<file path="config.mk">
export PLATFORM = ihp-sg13g2
export DESIGN_NAME = msh_node_outp_arb
export DESIGN_NICKNAME = d
export VERILOG_FILES = /design/src/rtl/msh_node_outp_arb.sv
export SDC_FILE = /design/constraint.sdc
export NUM_CORES = 1
export LEC_CHECK = 0
export BUFFER_PORTS_ARGS = -buffer_cell sg13g2_buf_2
export CORE_ASPECT_RATIO = 1.25
export CORE_MARGIN = 20
export CORE_UTILIZATION = 35
export CTS_CLUSTER_DIAMETER = 60
export CTS_CLUSTER_SIZE = 6
export DETAILED_ROUTE_END_ITERATION = 10
export MAX_ROUTING_LAYER = Metal4
export SLEW_MARGIN = 20
export SYNTH_ARGS = -nofsm -noshare
export SYNTH_HDL_FRONTEND = slang
export SYNTH_SLANG_ARGS = --single-unit
export TNS_END_PERCENT = 100
</file>
<file path="constraint.sdc">
create_clock -name mclk -period 1.6 [get_ports mclk]
set_input_delay 0.08 -clock mclk [delete_from_list [all_inputs] [get_ports mclk]]
set_output_delay 0.08 -clock mclk [all_outputs]
set_load 0.05 [all_outputs]
</file>
<file path="src/rtl/msh_node_outp_arb.sv">
`default_nettype none
// ============================================================================
//  Module   : msh_node_outp_arb
//  Purpose  : Output-port arbiter for one mesh node link. Round-robin,
//             packet-locked arbitration among NUM_REQ input ports, with
//             downstream credit gating so the neighbour's buffer never
//             overruns.
//  Revision : 1.0  initial release
// ============================================================================
module msh_node_outp_arb #(
    parameter  int NUM_REQ     = 5,
    parameter  int MAX_CREDITS = 8,
    localparam int CREDIT_W    = $clog2(MAX_CREDITS + 1),
    localparam int OWN_W       = $clog2(NUM_REQ)
) (
    input  logic                mclk,
    input  logic                i_reset_n,
    input  logic [NUM_REQ-1:0]  i_vld,
    input  logic [NUM_REQ-1:0]  i_eop,
    input  logic                i_crd_rtn,
    output logic [NUM_REQ-1:0]  o_gnt,
    output logic                o_busy,
    output logic [OWN_W-1:0]    o_owner,
    output logic [CREDIT_W-1:0] o_crd_cnt,
    output logic                o_crd_err
);

    localparam logic [CREDIT_W-1:0] CRD_MAX  = CREDIT_W'(MAX_CREDITS);
    localparam logic [OWN_W-1:0]    LAST_IDX = OWN_W'(NUM_REQ - 1);

    typedef enum logic [0:0] {
        ST_IDLE = 1'b0,
        ST_BUSY = 1'b1
    } state_t;

    state_t              state_q,   state_d;
    logic [OWN_W-1:0]    owner_q,   owner_d;
    logic [OWN_W-1:0]    rr_ptr_q,  rr_ptr_d;
    logic [CREDIT_W-1:0] crd_cnt_q, crd_cnt_d;
    logic                crd_err_q, crd_err_d;

    logic                win_found;
    logic [OWN_W-1:0]    win_idx;
    logic                xfer;
    logic [OWN_W-1:0]    owner_nxt;

    // Round-robin search starting at rr_ptr; walking offsets from the far end
    // down to zero lets the closest valid requester overwrite the others.
    always_comb begin
        win_found = 1'b0;
        win_idx   = '0;
        for (int k = NUM_REQ - 1; k >= 0; k--) begin
            int sum;
            sum = int'(rr_ptr_q) + k;
            if (sum >= NUM_REQ) begin
                sum = sum - NUM_REQ;
            end
            if (i_vld[sum]) begin
                win_found = 1'b1;
                win_idx   = OWN_W'(sum);
            end
        end
    end

    // A flit moves only when the owner is valid and a credit is available.
    assign xfer      = (state_q == ST_BUSY) && (crd_cnt_q != '0) && i_vld[owner_q];
    assign owner_nxt = (owner_q == LAST_IDX) ? '0 : owner_q + 1'b1;

    // Next-state logic for the packet FSM, round-robin pointer and credits.
    always_comb begin
        state_d   = state_q;
        owner_d   = owner_q;
        rr_ptr_d  = rr_ptr_q;
        crd_cnt_d = crd_cnt_q;
        crd_err_d = crd_err_q;

        unique case (state_q)
            ST_IDLE: begin
                if (win_found) begin
                    state_d = ST_BUSY;
                    owner_d = win_idx;
                end
            end
            ST_BUSY: begin
                if (xfer && i_eop[owner_q]) begin
                    state_d  = ST_IDLE;
                    rr_ptr_d = owner_nxt;
                end
            end
            default: state_d = ST_IDLE;
        endcase

        // Transfer and return in the same cycle cancel out; an overflowing
        // return leaves the count saturated and flags a protocol error.
        unique case ({xfer, i_crd_rtn})
            2'b10: crd_cnt_d = crd_cnt_q - 1'b1;
            2'b01: begin
                if (crd_cnt_q == CRD_MAX) begin
                    crd_err_d = 1'b1;
                end else begin
                    crd_cnt_d = crd_cnt_q + 1'b1;
                end
            end
            default: crd_cnt_d = crd_cnt_q;
        endcase
    end

    // State registers; reset abandons any packet in flight immediately.
    always_ff @(posedge mclk or negedge i_reset_n) begin
        if (!i_reset_n) begin
            state_q   <= ST_IDLE;
            owner_q   <= '0;
            rr_ptr_q  <= '0;
            crd_cnt_q <= CRD_MAX;
            crd_err_q <= 1'b0;
        end else begin
            state_q   <= state_d;
            owner_q   <= owner_d;
            rr_ptr_q  <= rr_ptr_d;
            crd_cnt_q <= crd_cnt_d;
            crd_err_q <= crd_err_d;
        end
    end

    // Grant is decoded purely from registers so i_vld never feeds o_gnt.
    always_comb begin
        o_gnt = '0;
        if ((state_q == ST_BUSY) && (crd_cnt_q != '0)) begin
            o_gnt[owner_q] = 1'b1;
        end
    end

    assign o_busy    = (state_q == ST_BUSY);
    assign o_owner   = owner_q;
    assign o_crd_cnt = crd_cnt_q;
    assign o_crd_err = crd_err_q;

endmodule
`default_nettype wire
</file>
### After elaboration in Yosys (flattened, before gate mapping)

Index checks and enable logic that the tools add are counted.
Widths: inputs -> output; s select.

| cells by class | value |
|---|---|
| eq/ne operators | 5 |
| multiplexer cells | 43 |
| magnitude comparators | 12 |
| $add $sub $neg | 12 |
| reduce and logical (&&, ||, !) cells | 10 |
| bitwise operators | 1 |

Operator list:

| kind | number |
|---|---|
| $lt 32x5->1 const B | 5 |
| $mux 32 | 5 |
| $bmux 1 s3 | 7 |
| $mux 1 | 20 |
| $sub 4x3->5 const B | 4 |
| $mux 3 | 6 |
| $ge 4x3->1 const B | 4 |
| $add 3x2->4 const B | 2 |
| $pmux 4 s2 | 1 |
| $reduce_and 2->1 | 4 |
| $mux 5 | 1 |
| $add 3x1->4 const B | 1 |
| $add 3x3->4 const B | 1 |
| $add 4x1->4 const B | 1 |
| $eq 4x4->1 const B | 1 |
| $logic_and 1x1->1 | 4 |
| $lt 3x4->1 const B | 1 |
| $mux 4 | 1 |
| $reduce_bool 4->1 | 1 |
| $sub 3x3->4 const B | 1 |
| $sub 4x1->4 const B | 1 |
| $add 3x1->3 const B | 1 |
| $demux 1 s3 | 1 |
| $eq 3x3->1 const B | 1 |
| other kinds (8) | 8 |

| word-level totals | value |
|---|---|
| input port bits | 13 |
| register bits | 12 |
| output and inout port bits | 14 |
| word-level logic and storage cells | 88 |

### Longest topological paths before layout

Gate-level depths: netlist of run 1.

| logic depth | value |
|---|---|
| depth in word-level cells | 13 |
| mapped depth | 10 |
| mapped depth without buffers | 8 |

### Worst setup path before layout of run 1

No wires, ideal clock.

| path | value |
|---|---|
| path type | register to register |
| start | reg owner_q[1] (netlist: o_owner[1]) |
| end | reg crd_cnt_q[3] (netlist: o_crd_cnt[3]) |
| stages on the path, launching flop included | 9 |
| clock period less this slack | 1,521 ps |
| slack | 79 ps |
| buffers on the path | 1 |
| data required time | 1,477 ps |
| library setup time | 123 ps |
| arrival | 1,399 ps |
| cell sequence | dfrbpq_1 -> buf_1 -> mux4_1 -> a22oi_1 -> nor2_1 -> nor2b_1 -> and3_1 -> a22oi_1 -> xnor2_1 |

| between the ends | value |
|---|---|
| word-level cells in the longest chain between the ends | 6 |
| elaborated cells on any way between the ends | 9 |
| classes of those cells | eq/ne (3); mux (3); reduce/logical (3) |

Ends and longest elaborated chain:

| element | RTL line | RTL |
|---|---|---|
| from (decl) | 37 | `logic [OWN_W-1:0] owner_q, owner_d;` |
| from (signal assigned) | 118 | `owner_q <= owner_d;` |
| $bmux 1 s3 (*) | 66 | `assign xfer = (state_q == ST_BUSY) && (crd_cnt_q != '0) && i_vld[owner_q];` |
| $mux 1 (implied by the code) (*) | 66 |  |
| $logic_and 1x1->1 (*) | 66 |  |
| $eq 2x1->1 or $eq 2x2->1 (tied branches) | 95 | `unique case ({xfer, i_crd_rtn})` |
| $ne 2x2->1 (no line) or $reduce_bool 2->1 (tied branches) | - |  |
| $reduce_and 2->1 (no line) | - |  |
| to (signal assigned) | 120 | `crd_cnt_q <= crd_cnt_d;` |
| to (decl) | 39 | `logic [CREDIT_W-1:0] crd_cnt_q, crd_cnt_d;` |

Every way passes the cells marked *; elsewhere a longest branch is shown, timed or not. The select of a mux whose other input is x is not followed.
A chain may end at the register's enable or synchronous reset.

### Final worst setup path of run 1

| path | value |
|---|---|
| start | reg rr_ptr_q[2] |
| end | reg owner_q[0] (netlist: o_owner[0]) |

| between the ends | value |
|---|---|
| word-level cells in the longest chain between the ends | 12 |
| elaborated cells on any way between the ends | 45 |
| classes of those cells | add/sub (9); order compare (5); mux (30); reduce/logical (1) |

Ends and longest elaborated chain:

| element | RTL line | RTL |
|---|---|---|
| from (decl) | 38 | `logic [OWN_W-1:0] rr_ptr_q, rr_ptr_d;` |
| from (signal assigned) | 119 | `rr_ptr_q <= rr_ptr_d;` |
| $add 3x3->4 | 54 | `sum = int'(rr_ptr_q) + k;` |
| $sub 4x3->5 or $ge 4x3->1 (tied branches) | 56, 55 |  |
| $mux 32 | 55 | `if (sum >= NUM_REQ) begin` |
| $bmux 1 s3 | 58 | `if (i_vld[sum]) begin` |
| $mux 1 (implied by the code) (2 in a row) | 58 |  |
| $mux 1 (5 in a row) | 58 |  |
| $reduce_and 2->1 (no line) | - |  |

Several ways; a longest one is shown, not always the timed one. The select of a mux whose other input is x is not followed.

==> metrics.txt, run 1 <==
measured slew at the worst slew-check pin 351 ps; clk buf depth 2; max-fanout violation count 0; port buffer count 26; Routed Antenna Nets 0; compound-gate portion of the synthesized area 20.4%; Initial DRC Count 59; main combinational cell family by area after synthesis simple AND/OR/NAND/NOR gates; # DRC 0; Fill cells 381; worst path required time 1650 ps; Gate Count Post-Synth 163; nets@finish 230; Crit Path Category reg -> reg; Final period util 93.0%; Hold/Removal Path Class in -> async; CTS clk-pin slew, worst paths 40 ps; Final Util 43.5%; Multi-input gate area 0.00140 sq mm; Slew Viols, Final 0; # rows 22; # diodes 0; die area 0.0142 sq mm; DR WL/cell 22.7 um; xor/xnor share of the synthesized area 4.64%; slew margin rel. 86.0%; Setup crit end kind flop; Initial Util 37.3%; switch share 45.9%; Tmin final 1490 ps; Place WS 45.5 ps; final setup margin 112 ps; CTS Buf Count 3; status finished, final reports clean; die extent in x 111 um; HPWL after DPL 4.08 mm; critical path data arrival time 1540 ps; RSZ-0062 raised after global routing yes; Flop pwr share 29.4%; VDD IR-drop max 4570 uV; Mapped Area 0.00219 sq mm; Leak 0.216 uW; combinational share of power 65.4%; Hold-fix buffers, CTS 0; DRT Wirelength 4.88 mm; number of max-cap violations 0; Die Ht 128 um; Area growth syn-to-layout 16.6%; Seq cells post-synth 12; number of global-route vias before repair 1313; First-pass DRT Iterations 4; Simple-Gate Fraction of Synth Area 29.6%; syn nets 176; CTS tree built; Cell variety after synth 29; Final Skew 3.34 ps; CP max FO 7; final non-filler cell total 215; mux share of post-synthesis cell area 9.28%; Synthesis Warnings 1; proportion of layout cells with a drive suffix above 1 18.6%; commonest non-fill, non-tap cell in the layout buf_2; worst hold margin 115 ps; initial antenna violation count 0; Worst Setup Start Kind flop; DR vias 1338; first-pass GRT wire length 7.82 mm; Power per Cell Area 979 mW/mm^2; fmax 0.672 GHz; root buffer cell buf_4; Seq/Total Area, Yosys 26.8%; r2r setup slk 110 ps; Vias/cell 6.22; Clock Latency Late Sink 170 ps; n_taps 0; Syn Area/Cell 13.4 sq um; core area 0.00587 sq mm; Largest stage delay, worst path 220 ps; Critical-path top delay cell dfrbpq_2; total internal power 1350 uW; CP cell instances buf_2 -> and2_1 -> a221oi_1 -> and3_2 -> nor2_1 -> or2_1 -> o21ai_1 -> mux2_1 -> nand2_1; Hold Vio Cnt, Final 0; Clock Power Share 5.2%; largest net degree at the start of global routing 9; final setup fails 0; most frequent cells in the layout 30 x buf_2, 26 x buf_1, 18 x o21ai_1; number of instances in the placed design 206; NetSw 1150 uW; H-tree level count 1; total grt overflow 0; register area 593 sq um; Clock Sinks 12; GRT Total Usage 6.71%; # IOs 27; GP Congestion 0.635
[synthesized netlist by cell type (all sizes together)]
library cell | number | area share [%]
o21ai | 18 | 7.5
nor2 | 16 | 5.3
a22oi | 13 | 6.4
nand2 | 13 | 4.3
dfrbpq | 12 | 27
inv | 10 | 2.6
nor2b | 10 | 4.5
a21oi | 8 | 3.3
buf | 7 | 6.7
mux2 | 7 | 5.8
and2 | 6 | 2.5
nand2b | 6 | 2.5
nand3 | 6 | 2.5
xnor2 | 6 | 4.0
nor3 | 5 | 2.1
nand4 | 4 | 2.0
nor4 | 4 | 2.0
a221oi | 3 | 2.0
a21o | 2 | 1.2
and3 | 2 | 1.2
mux4 | 2 | 3.5
or2 | 2 | 0.83
xor2 | 1 | 0.66
[power groups by stage]
stage                     registers (uW)  logic, uW  clock network (uW)
after detailed placement             737       1590                   0
after CTS                            732       1590                 133
final                                734       1630                 130
after global routing                 754       1780                 143
after floorplan                      832       1150                   0
after global placement               735       1590                   0
[flip-flops by register name (all words and copies together), names as in the netlist]
signal     flops
o_crd_cnt      4
o_owner        3
rr_ptr_q       3
o_busy         1
o_crd_err      1
[worst paths after layout]
check | start | end | depth (start not counted)
setup / recovery | rr_ptr_q[2] | o_owner[0] | 9
hold / removal | i_reset_n | o_crd_cnt[1] | 1
setup reg to reg | rr_ptr_q[2] | o_owner[0] | 9
hold reg to reg | o_crd_err | o_crd_err | 1
max in group asynchronous | i_reset_n | o_owner[1] | 2
min in group mclk | i_crd_rtn | o_crd_cnt[1] | 3
[stage by stage]
| stage | setup TNS [ps] | cell area, sq um | power [uW] |
|---|---|---|---|
| after global routing | -12.0 | 2550 | 2670 |
| after CTS | 0 | 2500 | 2460 |
| after global placement | 0 | 2460 | 2330 |
| final | 0 | 2550 | 2500 |
| after detailed placement | 0 | 2460 | 2320 |
| after floorplan | 0 | 2190 | 1990 |
[logic make-up after synthesis]
| family | after synthesis |
|---|---|
| buf+inv | 17 |
| mux | 9 |
| flops | 12 |
| compound gates | 44 |
| xor+xnor | 7 |
| simple gates | 74 |
[metal layers]
layer   vias to the layer above  track usage (%)  share of wire [%]  routed length [um]
Metal1                      697                -                  -                   -
Metal2                      592             12.8                 53                2580
Metal3                       49             7.17                 42                2040
Metal4                        0                0                5.2                 252
Metal5                        -                -                  0                   0
[critical path, delay by kind of cell (launching register included)]
kind / cells / cell delay (ps)
AOI/OAI and AO/OA: 2 / 320
muxes: 1 / 200
and+or+nand+nor: 5 / 520
DFF: 1 / 220
buffers and inverters: 1 / 110
[layout make-up]
cell class | count | area share, %
clock buffers | 3 | 1.71
flip-flops and latches | 12 | 23.2
inverters | 10 | 2.20
multi-input cells | 134 | 54.8
repair buffers | 56 | 18.1
[what timing repair did]
action	CTS	global route
endpoints found under the setup margin	0	4
gates resized for setup	0	5
setup buffers	0	6
No activity file was read; power rests on OpenSTA's default activity.
==> inputs of run 2 (changes only) <==
--- a/config.mk
+++ b/config.mk
@@ -5,16 +5,16 @@
 export SDC_FILE = /design/constraint.sdc
 export NUM_CORES = 1
 export LEC_CHECK = 0
-export BUFFER_PORTS_ARGS = -buffer_cell sg13g2_buf_2
 export CORE_ASPECT_RATIO = 1.25
 export CORE_MARGIN = 20
 export CORE_UTILIZATION = 35
 export CTS_CLUSTER_DIAMETER = 60
 export CTS_CLUSTER_SIZE = 6
 export DETAILED_ROUTE_END_ITERATION = 10
+export DONT_BUFFER_PORTS = 1
 export MAX_ROUTING_LAYER = Metal4
 export SLEW_MARGIN = 20
 export SYNTH_ARGS = -nofsm -noshare
 export SYNTH_HDL_FRONTEND = slang
 export SYNTH_SLANG_ARGS = --single-unit
-export TNS_END_PERCENT = 100
+export TNS_END_PERCENT = 5
==> run 2 against run 1 <==
Effect of this change:
- the flow now finishes with violations (fanout limit)
- setup slack lost 59 ps
- utilization fell by 2.2 points
- final cell count shrank 7.9%
- critical path depth is 1 higher
- first-iteration DRC count up 31%
- flip-flop and latch count did not move
- clock skew increased by 1.3 ps
- die area is the same
- maximum frequency is 3.8% lower
- global-route usage is 0.26 points higher
- cell area down 5.1%
==> metrics.txt, run 2 (synthesized netlist as in run 1, its figures left out) <==
status finished with violations (was finished, final reports clean); failing checks fanout limit; Largest stage delay, worst path 250 ps (was 220 ps); Clock Power Share 5.2% (about the same); Hold/Removal Path Class in -> reg (was in -> async); Final period util 96.7% (was 93.0%); Hold EP o_crd_cnt[1]; Pwr Total 2480 uW (was 2500 uW); core area 0.00587 sq mm (unchanged); critical path data arrival time 1590 ps (was 1540 ps); RSZ-0062 raised after global routing yes (unchanged); Routed Antenna Nets 0 (unchanged); Critical-path top delay cell dfrbpq_2 (unchanged); total internal power 1310 uW (was 1350 uW); Hold Path Cell Cnt 2; Die Ht 128 um (unchanged); CP max FO 8 (was 7); nets@finish 213 (was 230); n_taps 0 (unchanged); # IOs 27 (unchanged); CP cell instances buf_1 -> nor2b_1 -> a22oi_1 -> and3_2 -> nor2_1 -> or2_1 -> o21ai_1 -> buf_1 -> or2_1 -> o21ai_1 (was buf_2 -> and2_1 -> a221oi_1 -> and3_2 -> nor2_1 -> or2_1 -> o21ai_1 -> mux2_1 -> nand2_1); CP delay by family, top simple AND/OR/NAND/NOR gates (unchanged); final setup fails 0 (unchanged); CTS tree built (unchanged); Clock Sinks 12 (unchanged); Power per Cell Area 1020 mW/mm^2 (was 979 mW/mm^2); DR WL Metal3 2.19 mm (was 2.04 mm); commonest non-fill, non-tap cell in the layout buf_1 (was buf_2); Hold Startpoint i_crd_rtn; First-pass DRT Iterations 4 (unchanged); HPWL after DPL 4.16 mm (was 4.08 mm); Leak 0.223 uW (was 0.216 uW); Hold Vio Cnt, Final 0 (unchanged); DR vias 1299 (was 1338); GRT Total Usage 6.97% (was 6.71%); CTS Buf Count 3 (unchanged); Metal4 routed WL 312 um (was 252 um); die area 0.0142 sq mm (unchanged); final non-filler cell total 198 (was 215); # DRC 0 (unchanged); DRT Wirelength 5.20 mm (was 4.88 mm); largest net degree at the start of global routing 13 (was 9); Final Skew 4.60 ps (was 3.34 ps); number of max-cap violations 0 (unchanged); root buffer cell buf_4 (unchanged); switch share 47.1% (was 45.9%); Setup crit end kind flop (unchanged); most frequent cells in the layout 31 x buf_1, 18 x o21ai_1, 16 x nor2_1 (was 30 x buf_2, 26 x buf_1, 18 x o21ai_1); max FFs per register 4 (unchanged); proportion of layout cells with a drive suffix above 1 8.59% (was 18.6%); # diodes 0 (unchanged); Tmin final 1550 ps (was 1490 ps); r2r startpoint rr_ptr_q[2] (unchanged); Flop pwr share 29.0% (was 29.4%); fin area 0.00242 sq mm (was 0.00255 sq mm); first-pass GRT wire length 7.98 mm (was 7.82 mm); number of instances in the placed design 188 (was 206); Crit Path Category reg -> reg (unchanged); clk buf depth 2 (unchanged); r2r setup slk 50 ps (was 110 ps); CTS clk-pin slew, worst paths 40 ps (about the same); VDD IR-drop max 4500 uV (was 4570 uV); Clock Latency Late Sink 170 ps (about the same); NetSw 1170 uW (was 1150 uW); die extent in x 111 um (unchanged); # rows 22 (unchanged); worst path required time 1650 ps (about the same); Worst Setup Start Kind flop (unchanged); Buf/Inv on CP 2 (was 1); combinational share of power 65.8% (was 65.4%); r2r endpoint o_owner[2] (was o_owner[0]); Vias/cell 6.56 (was 6.22); placed cell area 0.00229 sq mm (was 0.00246 sq mm); total grt overflow 0 (unchanged); max-fanout violation count 1 (was 0); fmax 0.646 GHz (was 0.672 GHz); DR WL/cell 26.3 um (was 22.7 um); Initial DRC Count 77 (was 59); H-tree level count 1 (unchanged); slew margin rel. 85.4% (was 86.0%); initial antenna violation count 0 (unchanged); GP Congestion 0.623 (was 0.635); Initial Util 37.3% (unchanged); Area growth syn-to-layout 10.6% (was 16.6%); worst reg-to-reg path cell count 10 (was 9); number of global-route vias before repair 1303 (was 1313); Slew Viols, Final 0 (unchanged); Metal2 WL 2.70 mm (was 2.58 mm); port buffer count 0 (was 26); worst hold margin 51.7 ps (was 115 ps); measured slew at the worst slew-check pin 366 ps (was 351 ps)
run 2: area by class of cell:
type                       instances  area [sq um]
timing repair buffer              39           327
sequential                        12           593
clock buffer                       3          43.5
multi-input combinational        134          1400
inverter                          10          56.2
fill                             386          3450
run 2: metal layers:
layer / up-vias / share of wire (%) / track usage [%]
Metal1: 666 / - / -
Metal4: 0 / 6.0 / 0.315
Metal2: 583 / 52 / 13.2
Metal5: - / 0 / -
Metal3: 50 / 42 / 7.27
run 2: metrics by stage:
step           utilization, %  worst slack, ps  TNS [ps]
2_1_floorplan               -             78.6         0
3_3_place_gp             39.1             67.3         0
3_5_place_dp             39.1             20.3         0
4_1_cts                  39.8             3.34         0
5_1_grt                  41.3            -10.6     -14.9
6_report                 41.3             52.7         0
run 2: how the worst max path moves through the flow:
stage / from / endpoint / slack, ps / cells after the start
6_report: rr_ptr_q[2] / o_owner[2] / 50 / 10
5_1_grt: rr_ptr_q[1] / o_owner[0] / -10 / 11
4_1_cts: rr_ptr_q[2] / o_owner[0] / 3 / 8
3_5_place_dp: rr_ptr_q[2] / o_owner[0] / 20 / 8
3_3_place_gp: rr_ptr_q[2] / o_owner[0] / 70 / 8
2_1_floorplan: o_owner[1] / o_crd_cnt[3] / 80 / 8
run 2: repair_timing:
item,CTS,global route
setup buffers,0,5
resized for setup,0,8
hold buffers,0,2
endpoints found under the hold margin,0,9
setup endpoints to repair,1,3
pin swaps,1,4
run 2: worst reg2reg max path, delay by kind of cell, from the launching register on:
family,cells,stage delay (ps)
AOI/OAI and AO/OA,3,250
DFF,1,250
and+or+nand+nor,5,720
buffers and inverters,2,200
run 2: power groups by stage:
stage / combinational, uW / sequential, uW / clock (uW)
detailed placement: 1550 / 716 / 0
floorplan: 1150 / 832 / 0
global route: 1770 / 733 / 141
CTS: 1560 / 715 / 132
finish: 1630 / 718 / 130
global placement: 1520 / 716 / 0
==> inputs of run 3 (changes only) <==
--- a/config.mk
+++ b/config.mk
@@ -5,7 +5,6 @@
 export SDC_FILE = /design/constraint.sdc
 export NUM_CORES = 1
 export LEC_CHECK = 0
-export CORE_ASPECT_RATIO = 1.25
 export CORE_MARGIN = 20
 export CORE_UTILIZATION = 35
 export CTS_CLUSTER_DIAMETER = 60
==> run 3 against run 2 <==
Effect of this change:
- the flow now finishes without violations
- power is 2.9% lower
- first-iteration DRC count is 26% higher
- combinational power down 4%
- clock power about the same
- critical path depth fell by 2
- clock skew fell by 2.2 ps
- count of clock-buffer cells in the layout unchanged
- via count decreased by 2.8%
- highest routed layer unchanged
==> metrics.txt, run 3 (synthesized netlist as in run 1, its figures left out) <==
status finished, final reports clean (was finished with violations); worst hold margin 62.6 ps (was 51.7 ps); final setup TNS 0 ps (unchanged); Die Ht 119 um (was 128 um); Tmin final 1510 ps (was 1550 ps); r2r startpoint rr_ptr_q[0] (was rr_ptr_q[2]); final setup fails 0 (unchanged); number of instances in the placed design 184 (was 188); max-fanout violation count 0 (was 1); Final period util 94.5% (was 96.7%); Metal4 routed WL 166 um (was 312 um); VDD IR-drop max 6160 uV (was 4500 uV); CTS clk-pin slew, worst paths 40 ps (about the same); Hold Path Cell Cnt 2 (unchanged); Largest stage delay, worst path 240 ps (was 250 ps); First-pass DRT Iterations 4 (unchanged); Hold Vio Cnt, Final 0 (unchanged); Metal2 WL 2.64 mm (was 2.70 mm); # diodes 0 (unchanged); largest net degree at the start of global routing 13 (unchanged); first-pass GRT wire length 7.41 mm (was 7.98 mm); Area growth syn-to-layout 10.4% (was 10.6%); CTS Buf Count 3 (unchanged); total grt overflow 0 (unchanged); clk buf depth 2 (unchanged); Power per Cell Area 997 mW/mm^2 (was 1020 mW/mm^2); proportion of layout cells with a drive suffix above 1 6.63% (was 8.59%); CP delay by family, top multiplexers (was simple AND/OR/NAND/NOR gates); Slew Viols, Final 0 (unchanged); Vias/cell 6.44 (was 6.56); critical path's most frequent cell mux2_1; DRT Wirelength 4.93 mm (was 5.20 mm); critical path data arrival time 1570 ps (was 1590 ps); slew margin rel. 85.6% (was 85.4%); GP Congestion 0.600 (was 0.623); final non-filler cell total 196 (was 198); Hold EP o_crd_cnt[1] (unchanged); placed cell area 0.00225 sq mm (was 0.00229 sq mm); core area 0.00595 sq mm (was 0.00587 sq mm); DR vias 1262 (was 1299); initial antenna violation count 0 (unchanged); commonest non-fill, non-tap cell in the layout buf_1 (unchanged); Initial Util 36.8% (was 37.3%); Leak 0.227 uW (was 0.223 uW); Hold Startpoint i_crd_rtn (unchanged); HPWL after DPL 3.90 mm (was 4.16 mm); Clock Latency Late Sink 170 ps (about the same); DR WL Metal3 2.13 mm (was 2.19 mm); GRT Total Usage 6.48% (was 6.97%); r2r endpoint o_owner[0] (was o_owner[2]); Fill cells 400 (was 386); Worst Setup Start Kind flop (unchanged); fin area 0.00242 sq mm (about the same); Setup crit end kind flop (unchanged); port buffer count 0 (unchanged); worst reg-to-reg path cell count 8 (was 10); worst path required time 1660 ps (was 1650 ps); n_taps 0 (unchanged); Hold/Removal Path Class in -> reg (unchanged); CTS tree built (unchanged); Final Util 40.6% (was 41.3%); most frequent cells in the layout 29 x buf_1, 18 x o21ai_1, 16 x nor2_1 (was 31 x buf_1, 18 x o21ai_1, 16 x nor2_1); # rows 20 (was 22); fmax 0.662 GHz (was 0.646 GHz); die extent in x 119 um (was 111 um); # IOs 27 (unchanged); nets@finish 211 (was 213); number of global-route vias before repair 1172 (was 1303); Buf/Inv on CP 0 (was 2); die area 0.0142 sq mm (about the same); Final Skew 2.43 ps (was 4.60 ps); Clock Sinks 12 (unchanged); measured slew at the worst slew-check pin 360 ps (was 366 ps); H-tree level count 1 (unchanged); Crit Path Category reg -> reg (unchanged); CP max FO 8 (unchanged); DR WL/cell 25.2 um (was 26.3 um); number of max-cap violations 0 (unchanged); r2r setup slk 90 ps (was 50 ps); Routed Antenna Nets 0 (unchanged); root buffer cell buf_4 (unchanged); Initial DRC Count 97 (was 77); max FFs per register 4 (unchanged); Critical-path top delay cell dfrbpq_2 (unchanged); # DRC 0 (unchanged); CP cell instances nor2b_2 -> mux2_1 -> nand3_1 -> mux2_1 -> or2_1 -> o21ai_1 -> mux2_1 -> nand2_1 (was buf_1 -> nor2b_1 -> a22oi_1 -> and3_2 -> nor2_1 -> or2_1 -> o21ai_1 -> buf_1 -> or2_1 -> o21ai_1)
==> run 3: cell type report <==
class                           count  area, sq um  area share (%)
Multi-Input combinational cell    134         1400            57.9
Sequential cell                    12          593            24.5
Timing Repair Buffer               37          325            13.4
Inverter                           10         56.2            2.33
Clock buffer                        3         43.5            1.80
==> run 3: metal layers <==
metal   up-vias  share of wire, %  track usage, %
Metal4        0               3.4               0
Metal1      659                 -               -
Metal3       42                43            7.34
Metal5        -                 0               -
Metal2      561                53            11.8
==> run 3: worst max path at each step <==
stage,slack [ps],endpoint,cells after the start,from
after floorplan,80,o_crd_cnt[3],8,o_owner[1]
after global placement,60,o_owner[0],8,rr_ptr_q[0]
after detailed placement,40,o_owner[0],9,rr_ptr_q[2]
after CTS,5,o_owner[0],9,rr_ptr_q[2]
after global routing,-6,o_owner[2],10,rr_ptr_q[0]
final,90,o_owner[0],8,rr_ptr_q[0]
==> run 3: what timing repair did <==
item	in CTS	in global routing
hold endpoints to repair	0	4
setup endpoints to repair	0	3
setup buffers	0	4
resized for setup	0	4
hold buffers	0	5
==> run 3: where the power goes <==
group,switching (uW),internal (uW)
Combinational,964,599
Clock,60.2,68.9
Sequential,103,613
==> run 3: stage by stage <==
| step | total power (uW) | setup WS (ps) |
|---|---|---|
| final | 2410 | 88.6 |
| after global placement | 2220 | 61.9 |
| after floorplan | 1990 | 78.6 |
| after CTS | 2350 | 4.80 |
| after detailed placement | 2220 | 37.0 |
| after global routing | 2580 | -6.12 |
